$ cat src/rtl/hvsync_decoder_pkg.sv
// Shared definitions for the VGA sync decoder: counter widths, lock FSM states
// and the default timing constants it has in common with the sync generator.
package hvsync_decoder_pkg;

   localparam int unsigned H_CNT_W   = 11;
   localparam int unsigned V_CNT_W   = 10;
   localparam int unsigned PIX_Y_W   = 9;
   localparam int unsigned MATCH_W   = 8;
   localparam int unsigned ERR_CNT_W = 8;

   localparam int unsigned H_ACTIVE_START_DEF = 96;
   localparam int unsigned H_ACTIVE_DEF       = 1280;
   localparam int unsigned V_ACTIVE_START_DEF = 12;
   localparam int unsigned V_ACTIVE_DEF       = 480;
   localparam int unsigned LOCK_LINES_DEF     = 4;

   typedef enum logic [1:0] {
      SEARCH = 2'd0,
      TRACK  = 2'd1,
      LOCKED = 2'd2
   } lock_state_e;

   function automatic logic [H_CNT_W-1:0] sat_inc_h(input logic [H_CNT_W-1:0] v);
      return (&v) ? v : v + H_CNT_W'(1);
   endfunction

   function automatic logic [V_CNT_W-1:0] sat_inc_v(input logic [V_CNT_W-1:0] v);
      return (&v) ? v : v + V_CNT_W'(1);
   endfunction

endpackage

$ cat src/rtl/hvsync_decoder_edge_sync.sv
// Two-flop synchronizer for an active-low sync input followed by a registered
// falling-edge detector; the event appears three clocks after the input falls.
module hvsync_edge_sync (
   input  logic clk,
   input  logic rst_n,
   input  logic sync_in,
   output logic fall_evt
);

   // [0],[1] synchronize, [2] holds the previous synchronized value
   logic [2:0] sync_q, sync_d;
   logic       evt_q, evt_d;

   always_comb begin
      sync_d = {sync_q[1:0], sync_in};
      evt_d  = sync_q[2] & ~sync_q[1];
   end

   always_ff @(posedge clk or negedge rst_n) begin
      if (!rst_n) begin
         sync_q <= '1;
         evt_q  <= 1'b0;
      end else begin
         sync_q <= sync_d;
         evt_q  <= evt_d;
      end
   end

   assign fall_evt = evt_q;

endmodule

$ cat src/rtl/hvsync_decoder.sv
// Recovers pixel position, line/frame length and lock status from an external
// active-low hsync/vsync pair. Define HVSYNC_DEC_ERRCNT_EN to build the err_cnt counter.
module hvsync_decoder
   import hvsync_decoder_pkg::*;
#(
   parameter int unsigned H_ACTIVE_START = H_ACTIVE_START_DEF,
   parameter int unsigned H_ACTIVE       = H_ACTIVE_DEF,
   parameter int unsigned V_ACTIVE_START = V_ACTIVE_START_DEF,
   parameter int unsigned V_ACTIVE       = V_ACTIVE_DEF,
   parameter int unsigned LOCK_LINES     = LOCK_LINES_DEF
)(
   input  logic                 clk,
   input  logic                 rst_n,
   input  logic                 vga_h_sync,
   input  logic                 vga_v_sync,
   output logic [H_CNT_W-1:0]   pix_x,
   output logic [PIX_Y_W-1:0]   pix_y,
   output logic                 in_display,
   output logic                 locked,
   output logic [H_CNT_W-1:0]   line_len,
   output logic [V_CNT_W-1:0]   frame_len,
   output logic                 sync_err,
   output logic [ERR_CNT_W-1:0] err_cnt
);

   logic h_evt, v_evt;

   hvsync_edge_sync u_h_sync (
      .clk      (clk),
      .rst_n    (rst_n),
      .sync_in  (vga_h_sync),
      .fall_evt (h_evt)
   );

   hvsync_edge_sync u_v_sync (
      .clk      (clk),
      .rst_n    (rst_n),
      .sync_in  (vga_v_sync),
      .fall_evt (v_evt)
   );

   logic [H_CNT_W-1:0] h_cnt_q, h_cnt_d;
   logic [V_CNT_W-1:0] v_cnt_q, v_cnt_d;
   logic [H_CNT_W-1:0] line_len_q, line_len_d;
   logic [V_CNT_W-1:0] frame_len_q, frame_len_d;
   logic [MATCH_W-1:0] match_q, match_d;
   lock_state_e        state_q, state_d;
   logic               sync_err_q, sync_err_d;
   logic               in_display_q, in_display_d;
   logic [H_CNT_W-1:0] pix_x_q, pix_x_d;
   logic [PIX_Y_W-1:0] pix_y_q, pix_y_d;

   logic [H_CNT_W-1:0] new_len;
   logic [31:0]        h_ext, v_ext;
   logic               h_win, v_win;

   assign locked = (state_q == LOCKED);

   always_comb begin
      new_len = sat_inc_h(h_cnt_q);
      h_ext   = 32'(h_cnt_q);
      v_ext   = 32'(v_cnt_q);
      h_win   = (h_ext >= H_ACTIVE_START) && (h_ext < H_ACTIVE_START + H_ACTIVE);
      v_win   = (v_ext >= V_ACTIVE_START) && (v_ext < V_ACTIVE_START + V_ACTIVE);

      h_cnt_d    = h_evt ? '0 : sat_inc_h(h_cnt_q);
      line_len_d = h_evt ? new_len : line_len_q;

      // vsync takes precedence when both events land in the same cycle
      v_cnt_d     = v_cnt_q;
      frame_len_d = frame_len_q;
      if (v_evt) begin
         v_cnt_d     = '0;
         frame_len_d = sat_inc_v(v_cnt_q);
      end else if (h_evt) begin
         v_cnt_d = sat_inc_v(v_cnt_q);
      end

      state_d    = state_q;
      match_d    = match_q;
      sync_err_d = 1'b0;
      case (state_q)
         SEARCH: begin
            if (h_evt) begin
               state_d = TRACK;
               match_d = '0;
            end
         end
         TRACK: begin
            if (h_evt) begin
               match_d = (new_len == line_len_q) ?
                         ((&match_q) ? match_q : match_q + MATCH_W'(1)) : '0;
            end
            if (v_evt && (32'(match_q) >= LOCK_LINES)) state_d = LOCKED;
         end
         LOCKED: begin
            if ((h_evt && (new_len != line_len_q)) || (&h_cnt_q) || (&v_cnt_q)) begin
               state_d    = SEARCH;
               match_d    = '0;
               sync_err_d = 1'b1;
            end
         end
         default: state_d = SEARCH;
      endcase

      in_display_d = locked && h_win && v_win;
      pix_x_d      = in_display_d ? (h_cnt_q - H_CNT_W'(H_ACTIVE_START)) : '0;
      pix_y_d      = in_display_d ? PIX_Y_W'(v_cnt_q - V_CNT_W'(V_ACTIVE_START)) : '0;
   end

   always_ff @(posedge clk or negedge rst_n) begin
      if (!rst_n) begin
         h_cnt_q      <= '0;
         v_cnt_q      <= '0;
         line_len_q   <= '0;
         frame_len_q  <= '0;
         match_q      <= '0;
         state_q      <= SEARCH;
         sync_err_q   <= 1'b0;
         in_display_q <= 1'b0;
         pix_x_q      <= '0;
         pix_y_q      <= '0;
      end else begin
         h_cnt_q      <= h_cnt_d;
         v_cnt_q      <= v_cnt_d;
         line_len_q   <= line_len_d;
         frame_len_q  <= frame_len_d;
         match_q      <= match_d;
         state_q      <= state_d;
         sync_err_q   <= sync_err_d;
         in_display_q <= in_display_d;
         pix_x_q      <= pix_x_d;
         pix_y_q      <= pix_y_d;
      end
   end

   assign pix_x      = pix_x_q;
   assign pix_y      = pix_y_q;
   assign in_display = in_display_q;
   assign line_len   = line_len_q;
   assign frame_len  = frame_len_q;
   assign sync_err   = sync_err_q;

`ifdef HVSYNC_DEC_ERRCNT_EN
   logic [ERR_CNT_W-1:0] err_cnt_q, err_cnt_d;

   always_comb begin
      err_cnt_d = (sync_err_d && !(&err_cnt_q)) ? err_cnt_q + ERR_CNT_W'(1) : err_cnt_q;
   end

   always_ff @(posedge clk or negedge rst_n) begin
      if (!rst_n) err_cnt_q <= '0;
      else        err_cnt_q <= err_cnt_d;
   end

   assign err_cnt = err_cnt_q;
`else
   assign err_cnt = '0;
`endif

endmodule

$ cat config.mk
export PLATFORM = asap7
export DESIGN_NAME = hvsync_decoder
export DESIGN_NICKNAME = d
export VERILOG_FILES = /design/src/rtl/hvsync_decoder_pkg.sv /design/src/rtl/hvsync_decoder_edge_sync.sv /design/src/rtl/hvsync_decoder.sv
export SDC_FILE = /design/constraint.sdc
export NUM_CORES = 1
export LEC_CHECK = 0
export BUFFER_PORTS_ARGS = -buffer_cell BUFx4_ASAP7_75t_R
export CAP_MARGIN = 5
export CORE_MARGIN = 0.5
export CORE_UTILIZATION = 59
export CORNER = BC
export DETAILED_ROUTE_END_ITERATION = 6
export GPL_TIMING_DRIVEN = 0
export PLACE_DENSITY = 0.93
export SLEW_MARGIN = 20
export SYNTH_ARGS = -nofsm -noshare
export SYNTH_HDL_FRONTEND = slang
export SYNTH_SLANG_ARGS = --single-unit
$ cat constraint.sdc
# times in ps, capacitances in fF
create_clock -name clk -period 400 [get_ports clk]
set_clock_uncertainty 20 [all_clocks]
set_input_delay 60 -clock clk [delete_from_list [all_inputs] [get_ports clk]]
set_output_delay 60 -clock clk [all_outputs]
set_load 1 [all_outputs]
==> metrics.md, run 1 <==
| Metric | Value |
|---|---|
| CTS tree | `done` |
| Vias in the first global route | `4,085` |
| RSZ-0062 raised after global routing | `no` |
| Vias | `4,495` |
| Count of cell types in the netlist | `40` |
| Peak VDD IR | `2.82 mV` |
| GR M2 Demand/Resource | `23.9%` |
| Post-Syn Instances | `451` |
| Worst-path clk slew | `29 ps` |
| Area fraction of the dominant cell type after synthesis | `48.1%` |
| CP max FO | `10` |
| I/O Buffers | `47` |
| Share of cells above drive strength 1 | `34.7%` |
| Max-slew violation count | `0` |
| Routed WL | `1090 um` |
| Num rows | `38` |
| Drt drc | `0` |
| Hold Vio Cnt, Final | `0` |
| Wire per inst | `1.60 um` |
| Peak Freq | `2860 MHz` |
| Setup violators final | `0` |
| Num CTS Buffers | `9` |
| Status | `finished clean` |
| Die width | `11.5 um` |
| Clock tree root driver cell | `BUFx2` |
| Max clock buf depth | `2` |
| Dpl cells | `662` |
| Post-Layout Cell Count | `682` |
| Die Span Y | `11.5 um` |
| Post-CTS Setup Inserts | `0` |
| Worst slew pin tran | `182 ps` |
| Area Overhead vs Synth | `19.5%` |
| Crit Path Class | `reg2reg` |
| Ys async rst share | `100%` |
| PD cells | `7550 nW/um2` |
| Worst setup EP type | `flop` |
| Largest net degree at the start of global routing | `83` |
| Post-Syn Area per Cell | `0.143 um2` |
| Fin crit share | `87.6%` |
| Synth Flop Type | `DFFASRHQNx1` |
| Vias per cell | `6.59` |
| M4 Use GR | `2.80%` |
| Tightest Hold Check Type | `reg2reg` |
| Final ANT Viol Nets | `0` |
| DRT iter0 DRCs | `235` |
| Nets@finish | `605` |
| H-Tree Depth | `3` |
| DPL Wire Length | `790 um` |
| Setup TNS | `0 ps` |
| Fill count | `499` |
| Max Cap Violations | `0` |
| Core box area | `107 um2` |
| WP data required | `416 ps` |
| Initial core utilization | `60.5%` |
| Leakage | `0.0397 uW` |
| Gr busiest metal | `M2` |
| Period minus WS final | `350 ps` |
| Relative max-transition margin | `43.0%` |
| Netlist Area Pre-Place | `64.7 um2` |
| Synth area leaders | `DFFASRHQNx1 48%, AND2x2 4.7%, INVx1 4.7%` |
| YS warnings | `1` |
| Gr usage total | `10.6%` |
| CTS Sinks | `82` |
| GP Congestion | `0.555` |
| First-pass GRT wire length | `1850 um` |
| Drt pass-1 iters | `4` |
| Startpoint Class | `flop` |
| CP Data Arrival Time | `366 ps` |
| Worst skew pair latency | `49 ps` |
| CTS resizes | `0` |
| # diodes | `0` |
| Die area | `132 um2` |
| Number of synthesized register bits | `82` |
| Area leader, netlist | `DFFASRHQNx1` |
| Post-synthesis sequential area ratio | `48.1%` |
| Io pins | `56` |
| Global route total overflow | `0` |
| M3 GRT Util | `21.8%` |
routing by layer:
layer / vias to the layer above / routed length [um]
M4: 45 / 111
M3: 309 / 570
M1: 1691 / -
M5: 0 / 30
M7: - / 0
M6: 0 / 0
M2: 2450 / 376
sequential cells by signal, indices dropped and copies added (netlist names):
signal,cells
frame_len,10
h_cnt_q,11
in_display,1
line_len,11
match_q,8
pix_x,11
pix_y,9
state_q,2
sync_err,1
u_h_sync.fall_evt,1
u_h_sync.sync_q,3
u_v_sync.fall_evt,1
u_v_sync.sync_q,3
v_cnt_q,10
power breakdown:
group,leakage (uW),switching [uW],internal [uW]
clock,0.00105,107,69.8
combinational,0.0299,80.8,82.8
sequential,0.00865,19.5,224
total,0.0397,207,377
kinds of logic after synthesis:
family	count (synthesis)	synth area share, %
other	2	0.135
buffers and inverters	104	9.06
AOI/OAI and AO/OA	93	16.3
DFF	82	48.1
and+or+nand+nor	156	22.9
xor gates and xnor gates	14	3.47
cells in the mapped netlist, types with 3 or more instances:
master	n
OA21x2	20
OR3x1	31
DFFASRHQNx1	82
OR4x1	8
AO32x1	3
OR2x2	12
NAND2x1	19
XOR2x2	8
AOI21x1	10
BUFx2	26
AO21x2	3
INVx1	70
BUFx4f	3
AO221x2	3
XNOR2x2	6
OAI21x1	13
AND2x2	35
AND3x1	15
BUFx3	3
NOR2x1	19
AND4x1	5
OR5x1	3
OA211x2	13
AO21x1	19
final timing paths:
| check | depth (start not counted) | slack (ps) | endpoint | start |
|---|---|---|---|---|
| max in group asynchronous | 1 | 289 | u_v_sync.sync_q[0] | rst_n |
| worst min-delay path | 1 | 11 | u_v_sync.sync_q[1] | u_v_sync.sync_q[0] |
| worst max-delay path | 10 | 50 | match_q[2] | h_cnt_q[1] |
| worst min register to register | 1 | 11 | u_v_sync.sync_q[1] | u_v_sync.sync_q[0] |
| worst max register to register | 10 | 50 | match_q[2] | h_cnt_q[1] |
| min in group asynchronous | 1 | 13 | h_cnt_q[1] | rst_n |
final cells by class:
cell class	count	area, um2	share of cell area, %
clock inverters	3	0.262	0.340
multi-input cells	263	27.6	35.7
well taps	76	2.22	2.87
repair buffers	51	5.09	6.58
tie cells	90	3.94	5.09
plain buffers	34	2.80	3.62
clock buffers	13	1.21	1.57
flip-flops and latches	82	31.1	40.2
inverters	70	3.06	3.96
per-stage QoR:
| stage | cell area (um2) | hold slack (ps) | utilization, % | total power [uW] | worst slack [ps] |
|---|---|---|---|---|---|
| 2_1_floorplan | 68.5 | 10.8 | - | 373 | 75.9 |
| 3_3_place_gp | 75.5 | 11.1 | 70.6 | 408 | 62.8 |
| 3_5_place_dp | 75.5 | 11.6 | 70.6 | 411 | 59.4 |
| 4_1_cts | 77.1 | 2.53 | 72.1 | 583 | 53.2 |
| 5_1_grt | 77.3 | 11.2 | 72.3 | 602 | 45.7 |
| 6_report | 77.3 | 11.4 | 72.3 | 584 | 49.8 |
what timing repair did:
item	in CTS	in global routing
hold buffers	2	2
endpoints found under the setup margin	0	0
hold endpoints to repair	2	2
cell usage in the layout, fill, tap and decap left out, drive strengths merged, types with 2 or more instances in the layout:
master	netlist	final
NOR2	19	19
TIELO	1	8
OR3	31	31
AO32	3	3
AND5	4	4
INV	70	73
NOR3	3	3
DFFASRHQN	82	82
AO211	2	2
NAND2	19	19
AND3	15	15
OA21	20	20
OR2	13	13
BUF	34	98
AO221	5	5
OAI21	13	13
AND2	35	35
AOI21	10	10
TIEHI	1	82
AND4	5	5
XNOR2	6	6
AO21	22	22
OR4	8	8
XOR2	8	8
OR5	4	4
OA211	13	13
worst max-delay path, cell delays in order, from the launching register on:
cell and delay, ps:
DFFASRHQNx1 47, BUFx6f 19, OR5x2 52, BUFx6f 23
OA211x2 25, AOI21x1 10, AND4x1 24, AND5x2 31
AND5x2 38, AND4x1 25, AO211x2 17
Note: power is estimated with default switching activity, not from simulation.
==> run 2, diff against run 1 <==
--- a/config.mk
+++ b/config.mk
@@ -5,14 +5,15 @@
 export SDC_FILE = /design/constraint.sdc
 export NUM_CORES = 1
 export LEC_CHECK = 0
-export BUFFER_PORTS_ARGS = -buffer_cell BUFx4_ASAP7_75t_R
 export CAP_MARGIN = 5
 export CORE_MARGIN = 0.5
 export CORE_UTILIZATION = 59
 export CORNER = BC
 export DETAILED_ROUTE_END_ITERATION = 6
+export DONT_BUFFER_PORTS = 1
 export GPL_TIMING_DRIVEN = 0
-export PLACE_DENSITY = 0.93
+export PLACE_DENSITY = 0.88
+export RECOVER_POWER = 25
 export SLEW_MARGIN = 20
 export SYNTH_ARGS = -nofsm -noshare
 export SYNTH_HDL_FRONTEND = slang
==> run 2 against run 1 <==
Compared with the run above:
- total power decreased by 5.5%
- non-clock buffer count shrank 43
- count of clock-buffer cells in the layout did not move
- largest cell class unchanged
- routed wire length grew 0.83%
- cell area decreased by 6.1%
- sequential cell count did not move
- setup slack improved by 3.1 ps
- global-route usage fell by 0.11 points
- worst hold slack got worse by 3.0 ps
- critical endpoint unchanged
- critical path type unchanged
- die area stayed put
- register-to-register slack better by 3 ps
- critical path depth fell by 1
==> metrics.md, run 2 (synthesized netlist as in run 1, its figures left out) <==
| Metric | Value |
|---|---|
| Status | `finished clean` |
| Period minus WS final | `347 ps (-3.08 ps)` |
| Vias | `4,288 (-4.6%)` |
| Max Cap Violations | `0 (unchanged)` |
| Largest net degree at the start of global routing | `83 (unchanged)` |
| Die width | `11.5 um (unchanged)` |
| DRT iter0 DRCs | `134 (-43%)` |
| PD cells | `7590 nW/um2 (+0.54%)` |
| Final ANT Viol Nets | `0 (unchanged)` |
| CTS Sinks | `82 (unchanged)` |
| Worst-path clk slew | `28 ps (about the same)` |
| CP Data Arrival Time | `362 ps (-4 ps)` |
| Post-CTS Setup Inserts | `0 (unchanged)` |
| Worst slew pin tran | `273 ps (+90.8 ps)` |
| Hold Vio Cnt, Final | `0 (unchanged)` |
| Crit-path cells | `OR5x2 > BUFx6f > OA211x2 > AOI21x1 > AND4x1 > AND5x2 > AND5x2 > AND4x1 > AO211x2` |
| Max clock buf depth | `2 (unchanged)` |
| H-Tree Depth | `3 (unchanged)` |
| Gr usage total | `10.4% (-0.11 points)` |
| Peak Freq | `2880 MHz (+0.89%)` |
| GP Congestion | `0.576 (+3.7%)` |
| Die Span Y | `11.5 um (unchanged)` |
| RSZ-0062 raised after global routing | `no` |
| Die area | `132 um2 (unchanged)` |
| Tot Pwr | `551 uW (-5.5%)` |
| CP max-delay cell | `DFFASRHQNx1` |
| Area Overhead vs Synth | `12.3%` |
| Setup TNS | `0 ps (unchanged)` |
| Routed WL | `1100 um (+0.83%)` |
| Initial core utilization | `60.5% (unchanged)` |
| Worst skew pair latency | `47 ps (about the same)` |
| Clock tree root driver cell | `BUFx2` |
| Crit path largest cell delay | `61 ps (+10 ps)` |
| I/O Buffers | `0 (-100%)` |
| Crit Path Class | `reg2reg` |
| Wire per inst | `1.72 um (+7.8%)` |
| Fin crit share | `86.8% (-0.77 points)` |
| Fill count | `575 (+15%)` |
| Global route total overflow | `0 (unchanged)` |
| Vias per cell | `6.72 (+2.0%)` |
| CP max FO | `10 (unchanged)` |
| Max-slew violation count | `0 (unchanged)` |
| Nets@finish | `562 (-7.1%)` |
| Io pins | `56 (unchanged)` |
| Tightest Hold Check Type | `reg2reg` |
| Setup violators final | `0 (unchanged)` |
| Core box area | `107 um2 (unchanged)` |
| Worst setup EP type | `flop` |
| Most frequent cells in the layout | `82 x DFFASRHQNx1, 82 x TIEHIx1, 70 x INVx1` |
| Leakage | `0.0350 uW (-12%)` |
| Relative max-transition margin | `14.7% (-28 points)` |
| Share of cells above drive strength 1 | `29.5% (-5.1 points)` |
| Startpoint Class | `flop` |
| Num CTS Buffers | `9 (unchanged)` |
| Vias in the first global route | `3,879 (-5.0%)` |
| Drt pass-1 iters | `4 (unchanged)` |
| DPL Wire Length | `794 um (+0.48%)` |
| Num rows | `38 (unchanged)` |
| Peak VDD IR | `2.63 mV (-6.6%)` |
| CTS tree | `done` |
| WP data required | `414 ps (about the same)` |
| Drt drc | `0 (unchanged)` |
| # diodes | `0 (unchanged)` |
| First-pass GRT wire length | `1800 um (-2.5%)` |
## run 2: worst paths after layout
| check | startpoint | depth (start not counted) | slack [ps] | to |
|---|---|---|---|---|
| max | h_cnt_q[2] | 9 | 53 | match_q[2] |
| min | u_h_sync.sync_q[0] | 1 | 8 | u_h_sync.sync_q[1] |
| min reg2reg | u_h_sync.sync_q[0] | 1 | 8 | u_h_sync.sync_q[1] |
| min in group asynchronous | rst_n | 2 | 59 | h_cnt_q[1] |
| max reg2reg | h_cnt_q[2] | 9 | 53 | match_q[2] |
| max in group asynchronous | rst_n | 2 | 208 | u_v_sync.sync_q[2] |
## run 2: where the power goes
part	internal (uW)	leakage, uW	total, uW	switching [uW]
Combinational	67.7	0.0255	147	79.3
Sequential	224	0.00865	244	19.5
Clock	61.5	0.000881	160	99.0
Total	353	0.0350	551	198
## run 2: per-layer routing
layer,wire [um],global-route usage [%],vias to the layer above
M1,-,-,1605
M2,365,23.1,2328
M3,578,22.0,292
M4,114,2.50,63
M5,40,3.64,0
M6,0,0,0
M7,0,0,-
## run 2: timing repair
action | in CTS | in global routing
endpoints found under the setup margin | 0 | 0
endpoints found under the hold margin | 84 | 6
hold buffers | 7 | 1
## run 2: metrics by stage
step                      util [%]  instance area, um2  hold WS, ps  setup WS (ps)  cells
after floorplan                  -                68.5         10.8           75.9    539
after global placement        66.1                70.7         11.1           63.6    615
after detailed placement      66.1                70.7         11.3           62.0    615
after CTS                     67.9                72.6        0.731           56.0    637
after global routing          67.9                72.6         8.99           46.1    638
final                         67.9                72.6         8.49           52.8    638
## run 2: final cells by class
class                   count  area [um2]  share of cell area (%)
flip-flops and latches     82        31.1                    42.8
multi-input cells         263        27.6                    38.1
tie cells                  90        3.94                    5.42
inverters                  70        3.06                    4.22
plain buffers              34        2.80                    3.86
well taps                  76        2.22                    3.05
clock buffers              13        1.15                    1.59
repair buffers              8       0.583                   0.803
clock inverters             2       0.146                   0.201
## run 2: worst max-delay path, delay by kind of cell, from the launching register on
family	cells	cell delay (ps)
DFF	1	61
buffers and inverters	1	23
and+or+nand+nor	5	173
AOI/OAI and AO/OA	3	51
==> run 3, diff against run 2 <==
--- a/config.mk
+++ b/config.mk
@@ -5,14 +5,15 @@
 export SDC_FILE = /design/constraint.sdc
 export NUM_CORES = 1
 export LEC_CHECK = 0
+export BUFFER_PORTS_ARGS = -buffer_cell BUFx4_ASAP7_75t_R
 export CAP_MARGIN = 5
 export CORE_MARGIN = 0.5
 export CORE_UTILIZATION = 59
 export CORNER = BC
+export CTS_BUF_LIST = BUFx2_ASAP7_75t_R BUFx4_ASAP7_75t_R BUFx8_ASAP7_75t_R
 export DETAILED_ROUTE_END_ITERATION = 6
-export DONT_BUFFER_PORTS = 1
 export GPL_TIMING_DRIVEN = 0
-export PLACE_DENSITY = 0.88
+export PLACE_DENSITY = 0.93
 export RECOVER_POWER = 25
 export SLEW_MARGIN = 20
 export SYNTH_ARGS = -nofsm -noshare
==> run 3 against run 2 <==
Compared with the run above:
- setup slack lost 2.0 ps
- sequential power is essentially flat
- sequential cell count is the same
- largest cell class unchanged
- utilization grew 4.2 points
- total power grew 2.9%
- sequential share of layout area shrank 2.5 points
==> metrics.md, run 3 (synthesized netlist as in run 1, its figures left out) <==
| Metric | Value |
|---|---|
| Crit path largest cell delay | `52 ps (-10 ps)` |
| CP top delay family | `simple AND/OR/NAND/NOR gates` |
| Dpl cells | `662 (+7.6%)` |
| Crit-path most repeated cell | `AND5x2` |
| Clock tree root driver cell | `BUFx2` |
| Largest net degree at the start of global routing | `83 (unchanged)` |
| Die Span Y | `11.5 um (unchanged)` |
| Most frequent cells in the layout | `82 x DFFASRHQNx1, 82 x TIEHIx1, 70 x INVx1` |
| Worst skew pair latency | `49 ps (+2 ps)` |
| Num CTS Buffers | `9 (unchanged)` |
| Hold Startpoint | `u_v_sync.sync_q[0]` |
| Hold-fix buffers at CTS | `2 (-5)` |
| Core box area | `107 um2 (unchanged)` |
| Global route total overflow | `0 (unchanged)` |
| CTS tree | `done` |
| Area Overhead vs Synth | `19.2%` |
| Hold Vio Cnt, Final | `0 (unchanged)` |
| CTS resizes | `0` |
| Worst Path Buf+Inv | `1 (unchanged)` |
| DR WL M4 | `119 um (+4.4%)` |
| Die area | `132 um2 (unchanged)` |
| Max-slew violation count | `0 (unchanged)` |
| Post-Layout Cell Count | `682 (+6.9%)` |
| Final ANT Viol Nets | `0 (unchanged)` |
| Die width | `11.5 um (unchanged)` |
| DRT iter0 DRCs | `223 (+66%)` |
| Num rows | `38 (unchanged)` |
| WP data required | `416 ps (about the same)` |
| CTS Sinks | `82 (unchanged)` |
| First-pass GRT wire length | `1840 um (+2.1%)` |
| Fill count | `505 (-12%)` |
| Share of cells above drive strength 1 | `34.7% (+5.1 points)` |
| DPL Wire Length | `790 um (-0.48%)` |
| Fin crit share | `87.3% (+0.50 points)` |
| Worst slew pin tran | `295 ps (+21.9 ps)` |
| Setup violators final | `0 (unchanged)` |
| Vias in the first global route | `4,067 (+4.8%)` |
| Vias | `4,476 (+4.4%)` |
| GP Congestion | `0.555 (-3.6%)` |
| Crit Path Class | `reg2reg` |
| Tot Pwr | `567 uW (+2.9%)` |
| Crit-path cells | `BUFx6f > OR5x2 > OR5x1 > AND2x2 > XNOR2x2 > AND5x2 > AND5x2 > AND4x1 > AO211x2` |
| Max Cap Violations | `0 (unchanged)` |
| R2r worst-path depth | `9 (unchanged)` |
| Post-CTS Setup Inserts | `0 (unchanged)` |
| Peak Freq | `2860 MHz (-0.57%)` |
| Relative max-transition margin | `7.84% (-6.8 points)` |
| Wl on M2 | `365 um (unchanged)` |
| Worst r2r src | `h_cnt_q[1]` |
| Startpoint Class | `flop` |
| Drt pass-1 iters | `4 (unchanged)` |
| R2R setup slack | `51 ps (-2 ps)` |
| Top sig layer | `M5` |
| CP max-delay cell | `OR5x2` |
| Period minus WS final | `349 ps (+1.98 ps)` |
| Drt drc | `0 (unchanged)` |
| Routed WL | `1080 um (-1.5%)` |
| Io pins | `56 (unchanged)` |
| CP Data Arrival Time | `365 ps (+3 ps)` |
| Gr usage total | `10.5% (+0.066 points)` |
| Leakage | `0.0394 uW (+13%)` |
| Max clock buf depth | `2 (unchanged)` |
| Wire per inst | `1.59 um (-7.9%)` |
| CP max FO | `9 (-1)` |
| RSZ-0062 raised after global routing | `no` |
| Setup TNS | `0 ps (unchanged)` |
| Worst setup EP type | `flop` |
| Initial core utilization | `60.5% (unchanged)` |
| I/O Buffers | `47 (+47)` |
| Tightest Hold Check Type | `reg2reg` |
| Area of the multi-input gates | `27.6 um2 (unchanged)` |
| Nets@finish | `605 (+7.7%)` |
| M3 Routed Length | `565 um (-2.2%)` |
| FF-to-FF End | `match_q[2]` |
| Hold path depth | `1 (unchanged)` |
| Status | `finished clean` |
| Worst-path clk slew | `28 ps (about the same)` |
| # diodes | `0 (unchanged)` |
| Hold EP | `u_v_sync.sync_q[1]` |
| Reg area | `31.1 um2 (unchanged)` |
| H-Tree Depth | `3 (unchanged)` |
| Peak VDD IR | `2.80 mV (+6.2%)` |
| Vias per cell | `6.56 (-2.4%)` |
| PD cells | `7360 nW/um2 (-3.1%)` |
run 3: layer usage:
metal | track usage (%) | vias to the layer above
M3 | 21.6 | 334
M5 | 3.48 | 0
M7 | 0 | -
M4 | 2.89 | 44
M1 | - | 1691
M6 | 0 | 0
M2 | 23.8 | 2407
run 3: worst max path at each step:
stage	from	endpoint	slack, ps	cells after the start
4_1_cts	h_cnt_q[1]	match_q[2]	53	9
5_1_grt	h_cnt_q[2]	match_q[2]	45	8
6_report	h_cnt_q[1]	match_q[2]	51	9
3_3_place_gp	h_cnt_q[1]	match_q[2]	63	9
2_1_floorplan	h_cnt_q[1]	match_q[2]	76	9
3_5_place_dp	h_cnt_q[1]	match_q[2]	59	9
run 3: final cells by class:
| cell class | instances | area share [%] |
|---|---|---|
| plain buffers | 34 | 3.63 |
| clock buffers | 12 | 1.27 |
| clock inverters | 4 | 0.416 |
| inverters | 70 | 3.97 |
| multi-input cells | 263 | 35.8 |
| flip-flops and latches | 82 | 40.3 |
| well taps | 76 | 2.87 |
| tie cells | 90 | 5.11 |
| repair buffers | 51 | 6.56 |
run 3: stage by stage:
stage / worst slack [ps] / cell area [um2] / hold WS [ps] / utilization [%]
after floorplan: 75.9 / 68.5 / 10.8 / -
after global placement: 62.8 / 75.5 / 11.1 / 70.6
after detailed placement: 59.4 / 75.5 / 11.6 / 70.6
after CTS: 53.3 / 77.0 / 2.51 / 72.0
after global routing: 45.4 / 77.1 / 11.3 / 72.1
final: 50.9 / 77.1 / 11.4 / 72.1
run 3: where the power goes:
group	internal (uW)	leakage [uW]	switching, uW	total [uW]
logic	82.7	0.0299	81.0	164
registers	224	0.00865	19.5	244
clock network	53.7	0.000859	106	160
